Note: the PDK is modified. The flow below ran on ASAP7 with modified .lib files, in which the cells' delays, pin capacitances and power were randomly rescaled. The results are therefore not those of the original ASAP7. The other PDK files (.lef, .gds, wire RC) are unchanged.

### src/rtl/pipe_pkg.sv
// Shared definitions for the MIPS pipeline decode stage: forwarding select
// encoding, ID/EX control-bundle bit positions and default widths.
package pipe_pkg;
   localparam int XLEN_DEF   = 32;
   localparam int REG_AW_DEF = 5;

   typedef enum logic [1:0] {
      FWD_REG = 2'd0,
      FWD_EX  = 2'd1,
      FWD_MEM = 2'd2,
      FWD_WB  = 2'd3
   } fwd_sel_t;

   // q_ctl = {reg_write, mem_read, mem_write, reg_dst, alu[3:0]}
   localparam int CTL_W         = 8;
   localparam int CTL_ALU_LSB   = 0;
   localparam int CTL_ALU_W     = 4;
   localparam int CTL_REG_DST   = 4;
   localparam int CTL_MEM_WRITE = 5;
   localparam int CTL_MEM_READ  = 6;
   localparam int CTL_REG_WRITE = 7;
endpackage

### src/rtl/reg_file_p.sv
// Two-read / one-write register file with combinational reads, synchronous
// clear, and a hard-wired zero register at index 0.
import pipe_pkg::*;

module reg_file_p #(
   parameter int XLEN   = XLEN_DEF,
   parameter int REG_AW = REG_AW_DEF
) (
   input  logic              clk,
   input  logic              srst,
   input  logic [REG_AW-1:0] i_ra_addr,
   input  logic [REG_AW-1:0] i_rb_addr,
   input  logic              i_wr_en,
   input  logic [REG_AW-1:0] i_wr_addr,
   input  logic [XLEN-1:0]   i_wr_data,
   output logic [XLEN-1:0]   o_ra_data,
   output logic [XLEN-1:0]   o_rb_data
);
   localparam int DEPTH = 2 ** REG_AW;

   logic [XLEN-1:0] r_mem [DEPTH];

   always_ff @(posedge clk) begin
      if (srst) begin
         for (int i = 0; i < DEPTH; i++) r_mem[i] <= '0;
      end else if (i_wr_en && i_wr_addr != '0) begin
         r_mem[i_wr_addr] <= i_wr_data;
      end
   end

   assign o_ra_data = (i_ra_addr == '0) ? '0 : r_mem[i_ra_addr];
   assign o_rb_data = (i_rb_addr == '0) ? '0 : r_mem[i_rb_addr];
endmodule

### src/rtl/id_stage_fwd.sv
// MIPS ID stage: register file, EX/MEM/WB operand forwarding, load-use stall,
// early branch/jump resolution and the ID/EX pipeline register.
import pipe_pkg::*;

module id_stage_fwd #(
   parameter int XLEN     = XLEN_DEF,
   parameter int REG_AW   = REG_AW_DEF,
   parameter int PC_SHIFT = 0
) (
   input  logic              CLK,
   input  logic              RST,
   input  logic              id_valid,
   input  logic [31:0]       instr,
   input  logic [XLEN-1:0]   pc,
   input  logic              ctl_reg_dst,
   input  logic              ctl_ext_op,
   input  logic              ctl_beq,
   input  logic              ctl_bne,
   input  logic              ctl_j,
   input  logic              ctl_reg_write,
   input  logic              ctl_mem_read,
   input  logic              ctl_mem_write,
   input  logic [3:0]        ctl_alu,
   input  logic [REG_AW-1:0] ex_rd,
   input  logic [REG_AW-1:0] mem_rd,
   input  logic [REG_AW-1:0] wb_rd,
   input  logic              ex_rw,
   input  logic              mem_rw,
   input  logic              wb_rw,
   input  logic              ex_load,
   input  logic [XLEN-1:0]   ex_alu,
   input  logic [XLEN-1:0]   mem_data,
   input  logic [XLEN-1:0]   wb_data,
   input  logic              flush,
   output logic              stall,
   output logic              pc_src,
   output logic [XLEN-1:0]   br_target,
   output logic              q_valid,
   output logic [XLEN-1:0]   q_bus_a,
   output logic [XLEN-1:0]   q_bus_b,
   output logic [XLEN-1:0]   q_imm,
   output logic [REG_AW-1:0] q_rd,
   output logic [CTL_W-1:0]  q_ctl
);
   logic [REG_AW-1:0] w_src [2];
   logic [REG_AW-1:0] w_rd;
   logic [XLEN-1:0]   w_rf_data [2];
   logic [XLEN-1:0]   w_opnd [2];
   fwd_sel_t          w_fwd_sel [2];
   logic [XLEN-1:0]   w_sext;
   logic [XLEN-1:0]   w_imm;
   logic [CTL_W-1:0]  w_ctl;
   logic              w_eq;
   logic              w_unused_opcode;

   assign w_src[0] = REG_AW'(instr[25:21]);
   assign w_src[1] = REG_AW'(instr[20:16]);
   assign w_rd     = REG_AW'(instr[15:11]);
   assign w_unused_opcode = ^instr[31:26];

   reg_file_p #(.XLEN(XLEN), .REG_AW(REG_AW)) u_rf (
      .clk       (CLK),
      .srst      (RST),
      .i_ra_addr (w_src[0]),
      .i_rb_addr (w_src[1]),
      .i_wr_en   (wb_rw),
      .i_wr_addr (wb_rd),
      .i_wr_data (wb_data),
      .o_ra_data (w_rf_data[0]),
      .o_rb_data (w_rf_data[1])
   );

   // Loads are excluded from EX forwarding: their data does not exist yet,
   // so the stall holds the consumer until the load reaches MEM.
   generate
      for (genvar gi = 0; gi < 2; gi++) begin : g_fwd
         assign w_fwd_sel[gi] =
            (w_src[gi] == '0)                               ? FWD_REG :
            (ex_rw  && ex_rd  == w_src[gi] && !ex_load)     ? FWD_EX  :
            (mem_rw && mem_rd == w_src[gi])                 ? FWD_MEM :
            (wb_rw  && wb_rd  == w_src[gi])                 ? FWD_WB  : FWD_REG;

         assign w_opnd[gi] =
            (w_fwd_sel[gi] == FWD_EX)  ? ex_alu   :
            (w_fwd_sel[gi] == FWD_MEM) ? mem_data :
            (w_fwd_sel[gi] == FWD_WB)  ? wb_data  : w_rf_data[gi];
      end
   endgenerate

   assign stall = id_valid && !flush && ex_load && ex_rw && (ex_rd != '0) &&
                  ((ex_rd == w_src[0]) || (ex_rd == w_src[1]));

   assign w_eq   = (w_opnd[0] == w_opnd[1]);
   assign pc_src = id_valid && !stall && !flush &&
                   ((ctl_beq && w_eq) || (ctl_bne && !w_eq) || ctl_j);

   assign w_sext    = {{(XLEN-16){instr[15]}}, instr[15:0]};
   assign w_imm     = ctl_ext_op ? w_sext : {{(XLEN-16){1'b0}}, instr[15:0]};
   assign br_target = ctl_j ? {pc[XLEN-1:26], instr[25:0]}
                            : pc + (w_sext << PC_SHIFT);

   always_comb begin
      w_ctl = '0;
      w_ctl[CTL_ALU_LSB +: CTL_ALU_W] = ctl_alu;
      w_ctl[CTL_REG_DST]   = ctl_reg_dst;
      w_ctl[CTL_MEM_WRITE] = ctl_mem_write;
      w_ctl[CTL_MEM_READ]  = ctl_mem_read;
      w_ctl[CTL_REG_WRITE] = ctl_reg_write;
   end

   logic              r_q_valid;
   logic [XLEN-1:0]   r_q_bus_a, r_q_bus_b, r_q_imm;
   logic [REG_AW-1:0] r_q_rd;
   logic [CTL_W-1:0]  r_q_ctl;

   always_ff @(posedge CLK) begin
      if (RST) begin
         r_q_valid <= 1'b0;
         r_q_bus_a <= '0;
         r_q_bus_b <= '0;
         r_q_imm   <= '0;
         r_q_rd    <= '0;
         r_q_ctl   <= '0;
      end else begin
         r_q_bus_a <= w_opnd[0];
         r_q_bus_b <= w_opnd[1];
         r_q_imm   <= w_imm;
         r_q_rd    <= ctl_reg_dst ? w_rd : w_src[1];
         if (stall || flush || !id_valid) begin
            r_q_valid <= 1'b0;
            r_q_ctl   <= '0;
         end else begin
            r_q_valid <= 1'b1;
            r_q_ctl   <= w_ctl;
         end
      end
   end

   assign q_valid = r_q_valid;
   assign q_bus_a = r_q_bus_a;
   assign q_bus_b = r_q_bus_b;
   assign q_imm   = r_q_imm;
   assign q_rd    = r_q_rd;
   assign q_ctl   = r_q_ctl;
endmodule

### config.mk
export PLATFORM = asap7
export DESIGN_NAME = id_stage_fwd
export DESIGN_NICKNAME = d
export VERILOG_FILES = /design/src/rtl/pipe_pkg.sv /design/src/rtl/reg_file_p.sv /design/src/rtl/id_stage_fwd.sv
export SDC_FILE = /design/constraint.sdc
export NUM_CORES = 2
export LEC_CHECK = 0
export BC_NLDM_LIB_FILES = /design/modified/asap7sc7p5t_AO_RVT_FF_nldm_211120.lib /design/modified/asap7sc7p5t_INVBUF_RVT_FF_nldm_220122.lib /design/modified/asap7sc7p5t_OA_RVT_FF_nldm_211120.lib /design/modified/asap7sc7p5t_SIMPLE_RVT_FF_nldm_211120.lib /design/modified/asap7sc7p5t_SEQ_RVT_FF_nldm_220123.lib
export BUFFER_PORTS_ARGS = -buffer_cell BUFx2_ASAP7_75t_R
export CAP_MARGIN = 20
export CORE_MARGIN = 3
export CORE_UTILIZATION = 61
export CORNER = BC
export CTS_CLUSTER_SIZE = 28
export DETAILED_ROUTE_END_ITERATION = 16
export GPL_TIMING_DRIVEN = 0
export PLACE_DENSITY = 0.85
export SYNTH_ARGS = -nofsm -noshare
export SYNTH_HDL_FRONTEND = slang
export SYNTH_SLANG_ARGS = --single-unit
### constraint.sdc
# times in ps, capacitances in fF
create_clock -name CLK -period 564 [get_ports CLK]
set_input_delay 112.8 -clock CLK [delete_from_list [all_inputs] [get_ports CLK]]
set_output_delay 112.8 -clock CLK [all_outputs]
set_load 1 [all_outputs]
### asap7_excerpts/config.mk
# Some lines of asap7/config.mk
# A value set with ?= is a default, which the design's own settings replace.
export DONT_USE_CELLS          = *x1p*_ASAP7* *xp*_ASAP7*
export DONT_USE_CELLS          += SDF* ICG*
export IO_PLACER_H             ?= M4
export IO_PLACER_V             ?= M5
export MIN_ROUTING_LAYER       ?= M2
export MIN_CLK_ROUTING_LAYER   ?= M4
export MAX_ROUTING_LAYER       ?= M7
### asap7_excerpts/tech.lef
# Some lines of asap7/lef/asap7_tech_1x_201209.lef
LAYER M2
  TYPE ROUTING ;
  DIRECTION HORIZONTAL ;
  WIDTH 0.018 ;
  PITCH 0.045 0.036 ;
END M2
LAYER M3
  TYPE ROUTING ;
  DIRECTION VERTICAL ;
  PITCH 0.036 ;
  WIDTH 0.018 ;
END M3
LAYER M4
  TYPE ROUTING ;
  DIRECTION HORIZONTAL ;
  PITCH 0.048 ;
  WIDTH 0.024 ;
END M4
LAYER M5
  TYPE ROUTING ;
  DIRECTION VERTICAL ;
  PITCH 0.048 ;
  WIDTH 0.024 ;
END M5
LAYER M6
  TYPE ROUTING ;
  DIRECTION HORIZONTAL ;
  PITCH 0.064 ;
  WIDTH 0.032 ;
END M6
LAYER M7
  TYPE ROUTING ;
  DIRECTION VERTICAL ;
  PITCH 0.064 ;
  WIDTH 0.032 ;
  TYPE ROUTING ;
  DIRECTION VERTICAL ;
END M7
# Some lines of asap7/lef/asap7sc7p5t_28_R_1x_220121a.lef
SITE asap7sc7p5t
  CLASS CORE ;
  SIZE 0.054 BY 0.270 ;
END asap7sc7p5t
### asap7_excerpts/setRC.tcl
# Some lines of asap7/setRC.tcl
# Resistance in kohm and capacitance in fF, per um of wire. Final timing uses extracted values instead.
set_layer_rc -layer M2 -resistance 4.62311E-02 -capacitance 1.84542E-01
set_layer_rc -layer M3 -resistance 3.63251E-02 -capacitance 1.53955E-01
set_layer_rc -layer M4 -resistance 2.03083E-02 -capacitance 1.89434E-01
set_layer_rc -layer M5 -resistance 1.93005E-02 -capacitance 1.71593E-01
set_layer_rc -layer M6 -resistance 1.18619E-02 -capacitance 1.76146E-01
set_layer_rc -layer M7 -resistance 1.25311E-02 -capacitance 1.47030E-01
set_wire_rc -signal -resistance 3.23151E-02 -capacitance 1.73323E-01
set_wire_rc -clock -resistance 5.13971E-02 -capacitance 1.44549E-01
### asap7_excerpts/modified/cells.lib
/* modified .lib (not the original values) */
/* An excerpt, not the whole library; the values are the modified ones that the flow read. Cells:
   for some kinds of gate, the type with the most total area after synthesis. It also covers part of
   the worst setup path after layout. Some of that path's arcs have their delay table, with only the
   index points near the path's slews and loads. Where several tables fit an arc's edges, the
   slowest sets its delay; tables that set no delay on this path are left out. The other tables are
   samples, cut to their first index points. All files have the units and conditions of the first.
   Other cells, attributes and tables are omitted. */
/* /design/modified/asap7sc7p5t_AO_RVT_FF_nldm_211120.lib (modified) */
library (asap7sc7p5t_AO_RVT_FF_nldm_211120) {
  delay_model : table_lookup;
  capacitive_load_unit (1,ff);
  leakage_power_unit : "1pW";
  time_unit : "1ps";
  voltage_unit : "1V";
  nom_voltage : 0.77;
  lu_table_template (delay_template_7x7_x1) {
    variable_1 : input_net_transition;
    variable_2 : total_output_net_capacitance;
  }
  cell (AO21x1_ASAP7_75t_R) {
    area : 0.08748;
    leakage_power () {
      value : 57.4106;
    }
    pin (Y) {
      direction : output;
      function : "(A1 * A2) + (B)";
      timing () {
        related_pin : "A1";
        timing_sense : positive_unate;
        timing_type : combinational;
        cell_fall (delay_template_7x7_x1) {
          index_1 ("5, 10");
          index_2 ("2.88, 5.76");
          values ( \
            "22.4488, 30.1342", \
            "24.1094, 31.8004" \
          );
        }
      }
    }
    pin (A1) {
      direction : input;
      capacitance : 0.458806;
    }
    pin (A2) {
      direction : input;
      capacitance : 0.469288;
    }
    pin (B) {
      direction : input;
      capacitance : 0.469503;
    }
  }
}
/* /design/modified/asap7sc7p5t_INVBUF_RVT_FF_nldm_220122.lib (modified) */
library (asap7sc7p5t_INVBUF_RVT_FF_nldm_211120) {
  lu_table_template (delay_template_7x7_x1) {
    variable_1 : input_net_transition;
    variable_2 : total_output_net_capacitance;
  }
  cell (BUFx2_ASAP7_75t_R) {
    area : 0.0729;
    leakage_power () {
      value : 84.3692;
    }
    pin (Y) {
      direction : output;
      function : "A";
    }
    pin (A) {
      direction : input;
      capacitance : 0.41547;
    }
  }
  cell (BUFx4f_ASAP7_75t_R) {
    area : 0.11664;
    pin (Y) {
      direction : output;
      function : "A";
      timing () {
        related_pin : "A";
        timing_sense : positive_unate;
        timing_type : combinational;
        cell_fall (delay_template_7x7_x1) {
          index_1 ("5, 10, 20, 40, 80");
          index_2 ("11.52, 23.04, 46.08");
          values ( \
            "15.0246, 20.5929, 31.4467", \
            "16.3723, 21.9516, 32.8014", \
            "18.7976, 24.3442, 35.2209", \
            "22.6561, 28.3197, 39.1726", \
            "28.0568, 33.763, 44.6531" \
          );
        }
      }
    }
    pin (A) {
      direction : input;
      capacitance : 0.784764;
    }
  }
  cell (INVx1_ASAP7_75t_R) {
    area : 0.04374;
    leakage_power () {
      value : 37.5086;
    }
    pin (Y) {
      direction : output;
      function : "!A";
      timing () {
        related_pin : "A";
        timing_sense : negative_unate;
        timing_type : combinational;
        cell_rise (delay_template_7x7_x1) {
          index_1 ("5, 10");
          index_2 ("0.72, 1.44, 2.88");
          values ( \
            "5.0451, 6.96343, 10.7198", \
            "6.48081, 8.59696, 12.3364" \
          );
        }
      }
    }
    pin (A) {
      direction : input;
      capacitance : 0.622182;
    }
  }
}
/* /design/modified/asap7sc7p5t_OA_RVT_FF_nldm_211120.lib (modified) */
library (asap7sc7p5t_OA_RVT_FF_nldm_211120) {
  lu_table_template (delay_template_7x7_x1) {
    variable_1 : input_net_transition;
    variable_2 : total_output_net_capacitance;
  }
  power_lut_template (power_template_7x7_x1) {
    variable_1 : input_transition_time;
    variable_2 : total_output_net_capacitance;
  }
  cell (OA211x2_ASAP7_75t_R) {
    area : 0.11664;
    pin (Y) {
      direction : output;
      function : "(A1 * B * C) + (A2 * B * C)";
      timing () {
        related_pin : "C";
        timing_sense : positive_unate;
        timing_type : combinational;
        when : "(A1 * A2 * B)";
        cell_fall (delay_template_7x7_x1) {
          index_1 ("40, 80");
          index_2 ("1.44, 2.88");
          values ( \
            "29.675, 31.8977", \
            "38.8398, 41.2047" \
          );
        }
      }
    }
    pin (A1) {
      direction : input;
      capacitance : 0.38964;
    }
    pin (A2) {
      direction : input;
      capacitance : 0.410702;
    }
    pin (B) {
      direction : input;
      capacitance : 0.314652;
    }
    pin (C) {
      direction : input;
      capacitance : 0.322028;
    }
  }
  cell (OA21x2_ASAP7_75t_R) {
    area : 0.10206;
    leakage_power () {
      value : 116.025;
    }
    pin (Y) {
      direction : output;
      function : "(A1 * B) + (A2 * B)";
      internal_power () {
        related_pin : "B";
        when : "(!A1 * A2)";
        rise_power (power_template_7x7_x1) {
          index_1 ("5, 10, 20");
          index_2 ("1.44, 2.88");
          values ( \
            "0.426723, 0.446471", \
            "0.415128, 0.433565", \
            "0.405781, 0.418974" \
          );
        }
      }
    }
    pin (A1) {
      direction : input;
      capacitance : 0.445217;
    }
    pin (A2) {
      direction : input;
      capacitance : 0.466913;
    }
    pin (B) {
      direction : input;
      capacitance : 0.458151;
    }
  }
}
/* /design/modified/asap7sc7p5t_SIMPLE_RVT_FF_nldm_211120.lib (modified) */
library (asap7sc7p5t_SIMPLE_RVT_FF_nldm_250407) {
  lu_table_template (delay_template_7x7) {
    variable_1 : input_net_transition;
    variable_2 : total_output_net_capacitance;
  }
  power_lut_template (power_template_7x7) {
    variable_1 : input_transition_time;
    variable_2 : total_output_net_capacitance;
  }
  cell (AND2x2_ASAP7_75t_R) {
    area : 0.08748;
    cell_leakage_power : 97.7868;
    leakage_power () {
      value : 97.7868;
    }
    pin (Y) {
      direction : output;
      function : "(A * B)";
    }
    pin (A) {
      direction : input;
      capacitance : 0.51463;
    }
    pin (B) {
      direction : input;
      capacitance : 0.52508;
    }
  }
  cell (AND3x2_ASAP7_75t_R) {
    area : 0.10206;
    pin (Y) {
      direction : output;
      function : "(A * B * C)";
      timing () {
        related_pin : "C";
        timing_sense : positive_unate;
        timing_type : combinational;
        cell_fall (delay_template_7x7) {
          index_1 ("10, 20, 40, 80");
          index_2 ("1.44, 2.88, 5.76, 11.52");
          values ( \
            "16.6304, 19.0279, 23.1897, 30.9086", \
            "20.212, 22.6125, 26.7901, 34.5101", \
            "25.5151, 28.0427, 32.3107, 40.0776", \
            "32.7468, 35.4799, 39.8988, 47.7276" \
          );
        }
      }
    }
    pin (A) {
      direction : input;
      capacitance : 0.595255;
    }
    pin (B) {
      direction : input;
      capacitance : 0.557225;
    }
    pin (C) {
      direction : input;
      capacitance : 0.587421;
    }
  }
  cell (MAJx2_ASAP7_75t_R) {
    area : 0.13122;
    cell_leakage_power : 120.469;
    leakage_power () {
      value : 120.469;
    }
    pin (Y) {
      direction : output;
      function : "(A * B) + (A * C) + (B * C)";
      timing () {
        related_pin : "A";
        timing_sense : positive_unate;
        timing_type : combinational;
        cell_rise (delay_template_7x7) {
          index_1 ("5, 10, 20");
          index_2 ("1.44, 2.88, 5.76");
          values ( \
            "18.2529, 21.0769, 25.9079", \
            "19.8393, 22.6589, 27.4781", \
            "22.9774, 25.7886, 30.5966" \
          );
        }
      }
    }
    pin (A) {
      direction : input;
      capacitance : 0.481865;
    }
    pin (B) {
      direction : input;
      capacitance : 0.913011;
    }
    pin (C) {
      direction : input;
      capacitance : 0.786254;
    }
  }
  cell (NAND2x1_ASAP7_75t_R) {
    area : 0.08748;
    cell_leakage_power : 46.7346;
    leakage_power () {
      value : 46.7346;
    }
    pin (Y) {
      direction : output;
      function : "(!A) + (!B)";
      timing () {
        related_pin : "B";
        timing_sense : negative_unate;
        timing_type : combinational;
        cell_fall (delay_template_7x7) {
          index_1 ("5, 10");
          index_2 ("0.72, 1.44");
          values ( \
            "6.24793, 8.12986", \
            "7.64396, 9.89763" \
          );
        }
      }
      internal_power () {
        related_pin : "B";
        rise_power (power_template_7x7) {
          index_1 ("5, 10");
          index_2 ("0.72, 1.44, 2.88");
          values ( \
            "0.277121, 0.302983, 0.326646", \
            "0.252751, 0.275189, 0.301287" \
          );
        }
      }
    }
    pin (A) {
      direction : input;
      capacitance : 1.02503;
    }
    pin (B) {
      direction : input;
      capacitance : 1.02652;
    }
  }
  cell (NOR2x1_ASAP7_75t_R) {
    area : 0.08748;
    cell_leakage_power : 58.7173;
    leakage_power () {
      value : 58.7173;
    }
    pin (Y) {
      direction : output;
      function : "(!A * !B)";
      timing () {
        related_pin : "A";
        timing_sense : negative_unate;
        timing_type : combinational;
        cell_rise (delay_template_7x7) {
          index_1 ("5, 10, 20");
          index_2 ("0.72, 1.44");
          values ( \
            "5.97205, 7.63477", \
            "7.04476, 8.76055", \
            "8.42676, 10.4725" \
          );
        }
      }
    }
    pin (A) {
      direction : input;
      capacitance : 0.936918;
    }
    pin (B) {
      direction : input;
      capacitance : 0.949603;
    }
  }
  cell (OR3x1_ASAP7_75t_R) {
    area : 0.08748;
    cell_leakage_power : 91.0084;
    leakage_power () {
      value : 91.0084;
    }
    pin (Y) {
      direction : output;
      function : "(A) + (B) + (C)";
    }
    pin (A) {
      direction : input;
      capacitance : 0.607936;
    }
    pin (B) {
      direction : input;
      capacitance : 0.570264;
    }
    pin (C) {
      direction : input;
      capacitance : 0.601029;
    }
  }
  cell (OR5x1_ASAP7_75t_R) {
    area : 0.11664;
    pin (Y) {
      direction : output;
      function : "(A) + (B) + (C) + (D) + (E)";
      timing () {
        related_pin : "E";
        timing_sense : positive_unate;
        timing_type : combinational;
        cell_fall (delay_template_7x7) {
          index_1 ("5, 10, 20");
          index_2 ("0.72, 1.44");
          values ( \
            "27.7273, 30.5214", \
            "28.4626, 31.2498", \
            "29.7425, 32.5318" \
          );
        }
      }
    }
    pin (A) {
      direction : input;
      capacitance : 0.527626;
    }
    pin (B) {
      direction : input;
      capacitance : 0.485905;
    }
    pin (C) {
      direction : input;
      capacitance : 0.484041;
    }
    pin (D) {
      direction : input;
      capacitance : 0.484418;
    }
    pin (E) {
      direction : input;
      capacitance : 0.522334;
    }
  }
  cell (XNOR2x2_ASAP7_75t_R) {
    area : 0.16038;
    cell_leakage_power : 171.345;
    leakage_power () {
      value : 171.345;
    }
    pin (Y) {
      direction : output;
      function : "(A * B) + (!A * !B)";
      timing () {
        related_pin : "B";
        timing_sense : non_unate;
        timing_type : combinational;
        cell_rise (delay_template_7x7) {
          index_1 ("10, 20");
          index_2 ("1.44, 2.88, 5.76");
          values ( \
            "23.4878, 25.9352, 30.3275", \
            "26.3329, 28.7788, 33.1744" \
          );
        }
      }
    }
    pin (A) {
      direction : input;
      capacitance : 1.158;
    }
    pin (B) {
      direction : input;
      capacitance : 1.08534;
    }
  }
}
/* /design/modified/asap7sc7p5t_SEQ_RVT_FF_nldm_220123.lib (modified) */
library (asap7sc7p5t_SEQ_RVT_FF_nldm_220123) {
  lu_table_template (delay_template_7x7) {
    variable_1 : input_net_transition;
    variable_2 : total_output_net_capacitance;
  }
  power_lut_template (passive_power_template_7x1) {
    variable_1 : input_transition_time;
  }
  cell (DFFHQNx1_ASAP7_75t_R) {
    area : 0.2916;
    leakage_power () {
      value : 198.921;
    }
    pin (QN) {
      direction : output;
      function : "IQN";
      timing () {
        related_pin : "CLK";
        timing_sense : non_unate;
        timing_type : rising_edge;
        cell_rise (delay_template_7x7) {
          index_1 ("5, 10");
          index_2 ("0.72, 1.44");
          values ( \
            "33.4174, 36.7153", \
            "34.9745, 38.2331" \
          );
        }
      }
    }
    pin (CLK) {
      direction : input;
      capacitance : 0.386287;
      internal_power () {
        when : "(!D * !QN)";
        fall_power (passive_power_template_7x1) {
          index_1 ("5, 10");
          values ( \
            "0.751836, 0.745767" \
          );
        }
      }
    }
    pin (D) {
      direction : input;
      capacitance : 0.459799;
    }
    ff (IQN,IQNN) {
      clocked_on : "CLK";
      next_state : "!D";
    }
  }
}
Results with the modified .lib:
# == Yosys cells after proc, flatten, opt, wreduce, memory -nomap -nowiden ==
# Memories as Yosys holds them, arrays and structs flattened.
# Cells that the tools add are included.
# op_classes
multipliers,0
n_mux,27
n_shift,0
div,0
n_reduce_logical,36
order_cmp,0
bitwise,1
n_eq_ne,13
addsub,1
# op_table
cell,count
2-to-1 mux 32 bit,10
adder 32 bit,1
== test 32 bit,1
OR reduction 32 bit,1
== test 5 bit,6
logical AND 1 bit,19
2-to-1 mux 2 bit,8
logical NOT 5 bit,2
2-to-1 mux 5 bit,2
nonzero test 5 bit,2
"== test 2 bit, second input constant",4
2-to-1 mux 1 bit,7
logical NOT 1 bit,5
logical OR 1 bit,5
"== test 2 x 1 -> 1 bit, second input constant",2
OR reduction 2 bit,2
inverter 1 bit,1
# word_totals
latchBits,0
n_memories,1
word_cells,86
ramBits,1024
inputBits,195
rom_bits,0
output_inout_bits,144
register_bits,95
# memory_table
memory,words,word_bits,rd,rd_ports_with_merged_regs,write_ports,line,source
u_rf.r_mem,32,32,2,0,32,reg_file_p.sv:21,logic [XLEN-1:0] r_mem [DEPTH];

# == Logic depth before layout (Yosys ltp) ==
# logic_depth
depth_word,16
ltp_mapped,18

# == Modules after synthesis ==
# Synthesis repeated with hierarchy kept, for this count alone.
# unflattened
hier_cells,8213
area_unflattened_um2,1023.385
# modules_own_cells
mod,n_inst,cells_per_inst,area_each_um2
reg_file_p,1,7152,896.743
id_stage_fwd,1,1061,126.642

# == Worst setup path before layout ==
# No wires, ideal clock.
# synth_timing
path_type,in2out
from,in instr[21]
to,out pc_src
arrival_ps,422.4
slack_ps,28.8
cell_stages,17
n_path_buf,6
path_cell_list,BUFx6f -> BUFx4f -> BUFx2 -> BUFx2 -> BUFx2 -> NAND2x1 -> OA211x2 -> OR4x1 -> OA22x2 -> AND3x1 -> OR4x1 -> NAND2x1 -> XNOR2x2 -> OR5x1 -> OR5x1 -> OA211x2 -> BUFx6f
# synth_between
elab_chain_len,16
elab_cells_between_ends,32
cone_classes,eq/ne (7); mux (8); reduce/logical (16); memory (1)
# synth_lines
element,line,source
"start, declared",id_stage_fwd.sv:13,"input logic [31:0] instr,"
== test 5 bit,id_stage_fwd.sv:81,(wb_rw && wb_rd == w_src[gi]) ? FWD_WB : FWD_REG;
logical AND 1 bit,id_stage_fwd.sv:81,
2-to-1 mux 2 bit,id_stage_fwd.sv:81,
2-to-1 mux 2 bit,id_stage_fwd.sv:80,(mem_rw && mem_rd == w_src[gi]) ? FWD_MEM :
2-to-1 mux 2 bit,id_stage_fwd.sv:79,(ex_rw && ex_rd == w_src[gi] && !ex_load) ? FWD_EX :
2-to-1 mux 2 bit,id_stage_fwd.sv:78,(w_src[gi] == '0) ? FWD_REG :
== test 2 bit,id_stage_fwd.sv:86,(w_fwd_sel[gi] == FWD_WB) ? wb_data : w_rf_data[gi];
2-to-1 mux 32 bit,id_stage_fwd.sv:86,
2-to-1 mux 32 bit,id_stage_fwd.sv:85,(w_fwd_sel[gi] == FWD_MEM) ? mem_data :
2-to-1 mux 32 bit,id_stage_fwd.sv:84,(w_fwd_sel[gi] == FWD_EX) ? ex_alu :
== test 32 bit,id_stage_fwd.sv:93,assign w_eq = (w_opnd[0] == w_opnd[1]);
logical NOT 1 bit,id_stage_fwd.sv:95,((ctl_beq && w_eq) || (ctl_bne && !w_eq) || ctl_j);
logical AND 1 bit,id_stage_fwd.sv:95,
logical OR 1 bit (2 in a row),id_stage_fwd.sv:95,
logical AND 1 bit (*),id_stage_fwd.sv:94,assign pc_src = id_valid && !stall && !flush &&
"end, declared",id_stage_fwd.sv:36,"output logic pc_src,"
# Every way passes the cells marked *; elsewhere a longest branch is shown, timed or not.

# == Worst setup path in the final report ==
# layout_timing
from,in instr[22]
to,out pc_src
# Same word-level chain as after synthesis.

# == The excerpt's cells in the synthesized netlist ==
# synth_cells_by_type
cell_type,count,area_um2
DFFHQNx1,1087,316.969
OA21x2,1183,120.737
OA211x2,773,90.163
NAND2x1,885,77.420
BUFx2,832,60.653
AO21x1,354,30.968
INVx1,681,29.787
OR3x1,244,21.345
AND2x2,217,18.983
XNOR2x2,81,12.991
NOR2x1,83,7.261
MAJx2,18,2.362
OR5x1,14,1.633
BUFx4f,7,0.816
AND3x2,2,0.204
other types (38),1659,198.769
all cells,8120,991.061

# == Slew, load and delay along the final worst setup path ==
# Loads are pin plus wire capacitance. Wire resistance can move a delay away from a plain table lookup.
# layout_path_start
path_type,in2out
input_arrival_ps,112.8
# layout_arcs
cell_type,arc,edge_in_out,input_wire_delay_ps,input_slew_ps,load_cap_fF,arc_delay_ps
BUFx4f,A->Y,fall->fall,0.1,0.2,14.49,13.2
BUFx12f,A->Y,fall->fall,3.9,22.1,12.85,14.7
BUFx3,A->Y,fall->fall,0.7,9.1,15.56,17.8
BUFx4f,A->Y,fall->fall,7.6,34.1,15.58,19.8
BUFx2,A->Y,fall->fall,8.6,33.1,17.55,31.5
OA211x2,C->Y,fall->fall,3.8,42.2,0.98,29.4
OR3x1,C->Y,fall->fall,0.1,7.8,0.48,17.1
AO21x1,A1->Y,fall->fall,0.0,6.7,4.45,26.6
AND3x2,C->Y,fall->fall,1.4,30.0,3.19,25.4
AO22x1,B1->Y,fall->fall,1.1,13.8,2.14,27.4
XNOR2x2,B->Y,fall->rise,0.3,17.0,1.12,24.9
NAND2x1,B->Y,rise->fall,0.1,8.6,0.77,7.4
OR5x1,B->Y,fall->fall,0.1,8.8,1.16,26.6
OR5x1,E->Y,fall->fall,0.0,12.0,0.44,27.6
OA211x2,B->Y,fall->fall,0.0,8.5,1.07,19.7
BUFx6f,A->Y,fall->fall,0.1,7.7,1.39,9.4
# layout_path_end
arrival_ps,479.5
required_ps,451.2
slack_ps,-28.3

Results with the modified .lib:
==> results.md <==
| Stage | Parameter | This run |
|:---|:---|:---|
| run status | Outcome | finished, violations left |
| run status | Violated checks | negative setup slack |
| detailed routing | Detailed-routed wire length on M4 | 12000 um |
| setup path | Worst Setup Path Type | in2out |
| cts | Clk root buf | BUFx8_ASAP7_75t_R |
| setup path | Biggest fanout along the worst timing path | 10 |
| detailed routing | Count of nets left with antenna violations after detail routing | 0 |
| timing | Clk_skew | 9.63 ps |
| setup path | Flop-to-flop setup slack | 314 ps |
| detailed routing | Post-route DRC violation count | 0 |
| timing | Number of max-slew violations in the final report | 0 |
| setup path | Critical Path Source Type | input port |
| setup path | CP Data Required Time | 451 ps |
| setup path | Capture point of the critical path | pc_src |
| global routing | Largest net degree at the start of global routing | 25 |
| setup path | Launch instance of the worst register-to-register path | u_rf.r_mem[18][25]$_SDFFCE_PN0P_ |
| synthesis | Seq/Total Area, Yosys | 0.320 |
| detailed routing | Final Routed Wirelength | 54500 um |
| global routing | Global-route track usage on M2 | 0.440 |
| synthesis | Net count after synthesis | 8317 |
| die | Placement row count | 148 |
| final layout | Proportion of layout cells with a drive suffix above 1 | 0.459 |
| die | Die X-Extent | 46.3 um |
| global routing | Global route hottest layer | M2 |
| final layout | Summed area of non-filler cells in the final layout | 1090 um^2 |
| place | Global placement routability congestion | 1.00 |
| cts | TritonCTS clock tree | done |
| timing | Number of hold-slack violations in the final timing report | 0 |
| setup path | Data arrival time of the critical path | 479 ps |
| timing | Worst-case headroom to the max-slew limit | 0.596 |
| setup path | Launching instance or port of the critical path | instr[22] |
| synthesis | Syn Area/Cell | 0.122 um^2 |
| detailed routing | WL M2 | 11200 um |
| timing | Worst Max-Slew Pin Slew | 129 ps |
| final layout | Antenna cell count | 0 |
| timing | Setup repair after global routing missed its margin | yes |
| timing | Final setup slack of the worst path | -28.3 ps |
| final layout | Layout overhead on the synthesized area | 10.2% |
| timing | Share of the cycle needed by the critical path after routing | 1.05 |
| final layout | Fillers | 7824 |
| detailed routing | Detailed Routing Iterations Pass 1 | 14 |
| detailed routing | Detailed-routed wire length on M3 | 18200 um |
| place | Number of port buffers | 288 |
| synthesis | Share of flip-flops with an asynchronous set or reset after synthesis | 0 |
| synthesis | Flop and latch count out of synthesis | 1087 |
| die | Overall die area | 2140 um^2 |
| die | Die H | 46.3 um |
| detailed routing | Vias/cell | 11.7 |
| global routing | Vias in the first global route | 82400 |
| global routing | Global routing usage on M4 | 0.248 |
| cts | Number of buffers created by CTS | 67 |
| timing | Setup violation total in the final timing report | 1 |
| global routing | GRT overflow | 0 |
| die | Boundary Pins | 339 |
| synthesis | Commonest register cell after synthesis | DFFHQNx1_ASAP7_75t_R |
| power and ir drop | Maximum ir drop on the vdd rail | 5.24 mV |
| final layout | Number of nets in the final layout | 8835 |
| setup path | Worst setup EP type | output pin |
| detailed routing | Initial DRC Count | 6522 |
| die | Std-Cell Core Area | 1610 um^2 |
| setup path | Worst flop-to-flop path endpoint | q_bus_b[25]$_SDFF_PP0_ |
| cts | Clk slew on worst S/H paths | 9 ps |
| global routing | First-pass GRT wire length | 67500 um |
| cts | Maximum number of buffers from clock root to sink | 3 |
| detailed routing | Total number of vias | 106000 |
| timing | Maximum clock frequency | 1690 MHz |
| synthesis | Distinct cell type count of the synthesized netlist | 53 |
| global routing | Global Route M3 Usage | 0.415 |
| cts | Clock tree sinks | 1087 |
| place | DPL Wire Length | 40400 um |
| power and ir drop | Leakage dissipation | 805 nW |
| synthesis | Netlist Area Pre-Place | 991 um^2 |
| final layout | Final standard cell utilization of the core | 0.680 |
| timing | Final min period | 592 ps |
| cts | Count of H-tree levels built during CTS | 3 |
| die | Initial Util | 0.616 |
| place | Instance area at placement | 1020 um^2 |
| synthesis | Count of mapped cells out of synthesis | 8120 |
| detailed routing | Detail-routed net length per standard cell | 6.02 um |
| setup path | Register-to-Register Path Depth | 9 |
| synthesis | Number of warnings reported in the yosys synthesis log | 1 |
| min path | Hold Path Class | reg2reg |
| global routing | Overall global routing resource usage | 0.281 |
| power and ir drop | Pwr Density | 7660 nW/um^2 |
| job | Max-Cap Viols | 0 |
| cts | Clock latency of the later-clocked register in the worst-skew pair | 71 ps |
synthesized netlist by cell type, types with 7 or more instances:
cell                  instances  area, um^2
OA21x2_ASAP7_75t_R         1183         121
DFFHQNx1_ASAP7_75t_R       1087         317
OAI21x1_ASAP7_75t_R         930         108
NAND2x1_ASAP7_75t_R         885        77.4
BUFx2_ASAP7_75t_R           832        60.7
OA211x2_ASAP7_75t_R         773        90.2
INVx1_ASAP7_75t_R           681        29.8
AO21x1_ASAP7_75t_R          354        31.0
OR3x1_ASAP7_75t_R           244        21.3
AND2x2_ASAP7_75t_R          217        19.0
AND3x1_ASAP7_75t_R           99        8.66
AO221x1_ASAP7_75t_R          86        12.5
NOR2x1_ASAP7_75t_R           83        7.26
XNOR2x2_ASAP7_75t_R          81        13.0
AO32x1_ASAP7_75t_R           74        8.63
OR4x1_ASAP7_75t_R            74        7.55
BUFx3_ASAP7_75t_R            65        5.69
OR2x2_ASAP7_75t_R            57        4.99
AOI211x1_ASAP7_75t_R         35        6.12
AND4x1_ASAP7_75t_R           28        2.86
XOR2x2_ASAP7_75t_R           26        4.17
OA22x2_ASAP7_75t_R           24        3.50
OA33x2_ASAP7_75t_R           22        3.21
AO33x2_ASAP7_75t_R           18        2.62
MAJx2_ASAP7_75t_R            18        2.36
AOI21x1_ASAP7_75t_R          16        1.87
AOI221x1_ASAP7_75t_R         15        3.06
OR5x1_ASAP7_75t_R            14        1.63
AOI22x1_ASAP7_75t_R          11        1.60
AND5x1_ASAP7_75t_R           10        1.17
OA222x2_ASAP7_75t_R           9        1.57
XNOR2x1_ASAP7_75t_R           8        1.40
BUFx4f_ASAP7_75t_R            7       0.816
worst max-delay path, stage by stage:
cell	delay [ps]
BUFx4f_ASAP7_75t_R	13
BUFx12f_ASAP7_75t_R	15
BUFx3_ASAP7_75t_R	18
BUFx4f_ASAP7_75t_R	20
BUFx2_ASAP7_75t_R	32
OA211x2_ASAP7_75t_R	29
OR3x1_ASAP7_75t_R	17
AO21x1_ASAP7_75t_R	27
AND3x2_ASAP7_75t_R	25
AO22x1_ASAP7_75t_R	27
XNOR2x2_ASAP7_75t_R	25
NAND2x1_ASAP7_75t_R	7
OR5x1_ASAP7_75t_R	27
OR5x1_ASAP7_75t_R	28
OA211x2_ASAP7_75t_R	20
BUFx6f_ASAP7_75t_R	9
report_power, final:
part           internal, mW  leakage, nW  switching [mW]
combinational          1.28          544           0.915
sequential             3.09          236          0.0479
clock                  2.10         24.9           0.937
total                  6.47          805            1.90
cell usage in the layout, fill, tap and decap left out, types with 60 or more instances in the layout:
master	Yosys	layout
AO32x1_ASAP7_75t_R	74	74
INVx1_ASAP7_75t_R	681	675
BUFx6f_ASAP7_75t_R	6	104
AND3x1_ASAP7_75t_R	99	92
OAI21x1_ASAP7_75t_R	930	930
OA211x2_ASAP7_75t_R	773	773
OR3x1_ASAP7_75t_R	244	241
AO21x1_ASAP7_75t_R	354	342
OR4x1_ASAP7_75t_R	74	73
NOR2x1_ASAP7_75t_R	83	79
AO221x1_ASAP7_75t_R	86	85
BUFx4f_ASAP7_75t_R	7	86
XNOR2x2_ASAP7_75t_R	81	81
BUFx3_ASAP7_75t_R	65	221
DFFHQNx1_ASAP7_75t_R	1087	1087
OA21x2_ASAP7_75t_R	1183	1183
NAND2x1_ASAP7_75t_R	885	879
BUFx12f_ASAP7_75t_R	0	80
BUFx16f_ASAP7_75t_R	0	60
BUFx2_ASAP7_75t_R	832	882
AND2x2_ASAP7_75t_R	217	204
worst min path at each step:
stage                                           startpoint                          endpoint  slack (ps)  cells after the start
after floorplan            u_rf.r_mem[10][2]$_SDFFCE_PN0P_   u_rf.r_mem[10][2]$_SDFFCE_PN0P_          38                      2
after global routing       u_rf.r_mem[4][24]$_SDFFCE_PN0P_   u_rf.r_mem[4][24]$_SDFFCE_PN0P_          40                      2
final                     u_rf.r_mem[22][30]$_SDFFCE_PN0P_  u_rf.r_mem[22][30]$_SDFFCE_PN0P_          39                      2
after detailed placement  u_rf.r_mem[22][30]$_SDFFCE_PN0P_  u_rf.r_mem[22][30]$_SDFFCE_PN0P_          39                      2
after CTS                 u_rf.r_mem[22][30]$_SDFFCE_PN0P_  u_rf.r_mem[22][30]$_SDFFCE_PN0P_          39                      2
after global placement    u_rf.r_mem[16][13]$_SDFFCE_PN0P_  u_rf.r_mem[16][13]$_SDFFCE_PN0P_          39                      2
final cells by class:
| type | instances | area, um^2 | area share |
|---|---|---|---|
| Inverter | 683 | 30.1 | 0.0275 |
| Clock inverter | 35 | 4.07 | 0.00372 |
| Multi-Input combinational cell | 5440 | 579 | 0.530 |
| Sequential cell | 1087 | 317 | 0.290 |
| Tap cell | 371 | 10.8 | 0.00990 |
| Clock buffer | 87 | 23.0 | 0.0211 |
| Buffer | 909 | 91.1 | 0.0834 |
| Timing Repair Buffer | 450 | 37.6 | 0.0344 |
sequential cells by signal, indices dropped and copies added, names as in the netlist:
| register | count |
|---|---|
| q_bus_a | 32 |
| q_bus_b | 32 |
| q_ctl | 8 |
| q_imm | 17 |
| q_rd | 5 |
| q_valid | 1 |
| u_rf.r_mem | 992 |
per-layer routing:
metal / part of all wire / vias to the layer above
M5: 0.14 / 3133
M2: 0.20 / 49100
M3: 0.33 / 15900
M6: 0.068 / 1653
M4: 0.22 / 6927
M7: 0.036 / -
M1: - / 29500
through the flow:
step / setup TNS [ps] / cells / setup slack (ps) / hold WS [ps] / total power [mW]
final: -28.3 / 9062 / -28.3 / 38.8 / 8.37
after global placement: -71.8 / 8779 / -66.0 / 38.5 / 5.04
after floorplan: 0 / 8120 / 28.8 / 37.8 / 4.58
after CTS: 0 / 9028 / 2.57 / 38.9 / 8.16
after global routing: -12.5 / 9062 / -9.81 / 39.6 / 8.31
after detailed placement: -79.3 / 8779 / -67.4 / 38.7 / 5.05
logic make-up after synthesis:
kind of cell             Yosys count  synth area share
buffers and inverters           1593            0.0988
adder cells (fa/ha/maj)           20           0.00280
AO/OA/AOI/OAI                   3581             0.405
flip-flops                      1087             0.320
XOR/XNOR                         116            0.0189
AND/OR/NAND/NOR                 1723             0.155
timing repair:
| action | 4_1_cts | 5_1_grt |
|---|---|---|
| pin swaps | 111 | 42 |
| setup buffers | 123 | 32 |
| gates resized for setup | 756 | 20 |
| setup endpoints to repair | 4 | 4 |
| hold buffers | 0 | 0 |
| cloned | 5 | 2 |
Note: power is estimated with default switching activity, not from simulation.
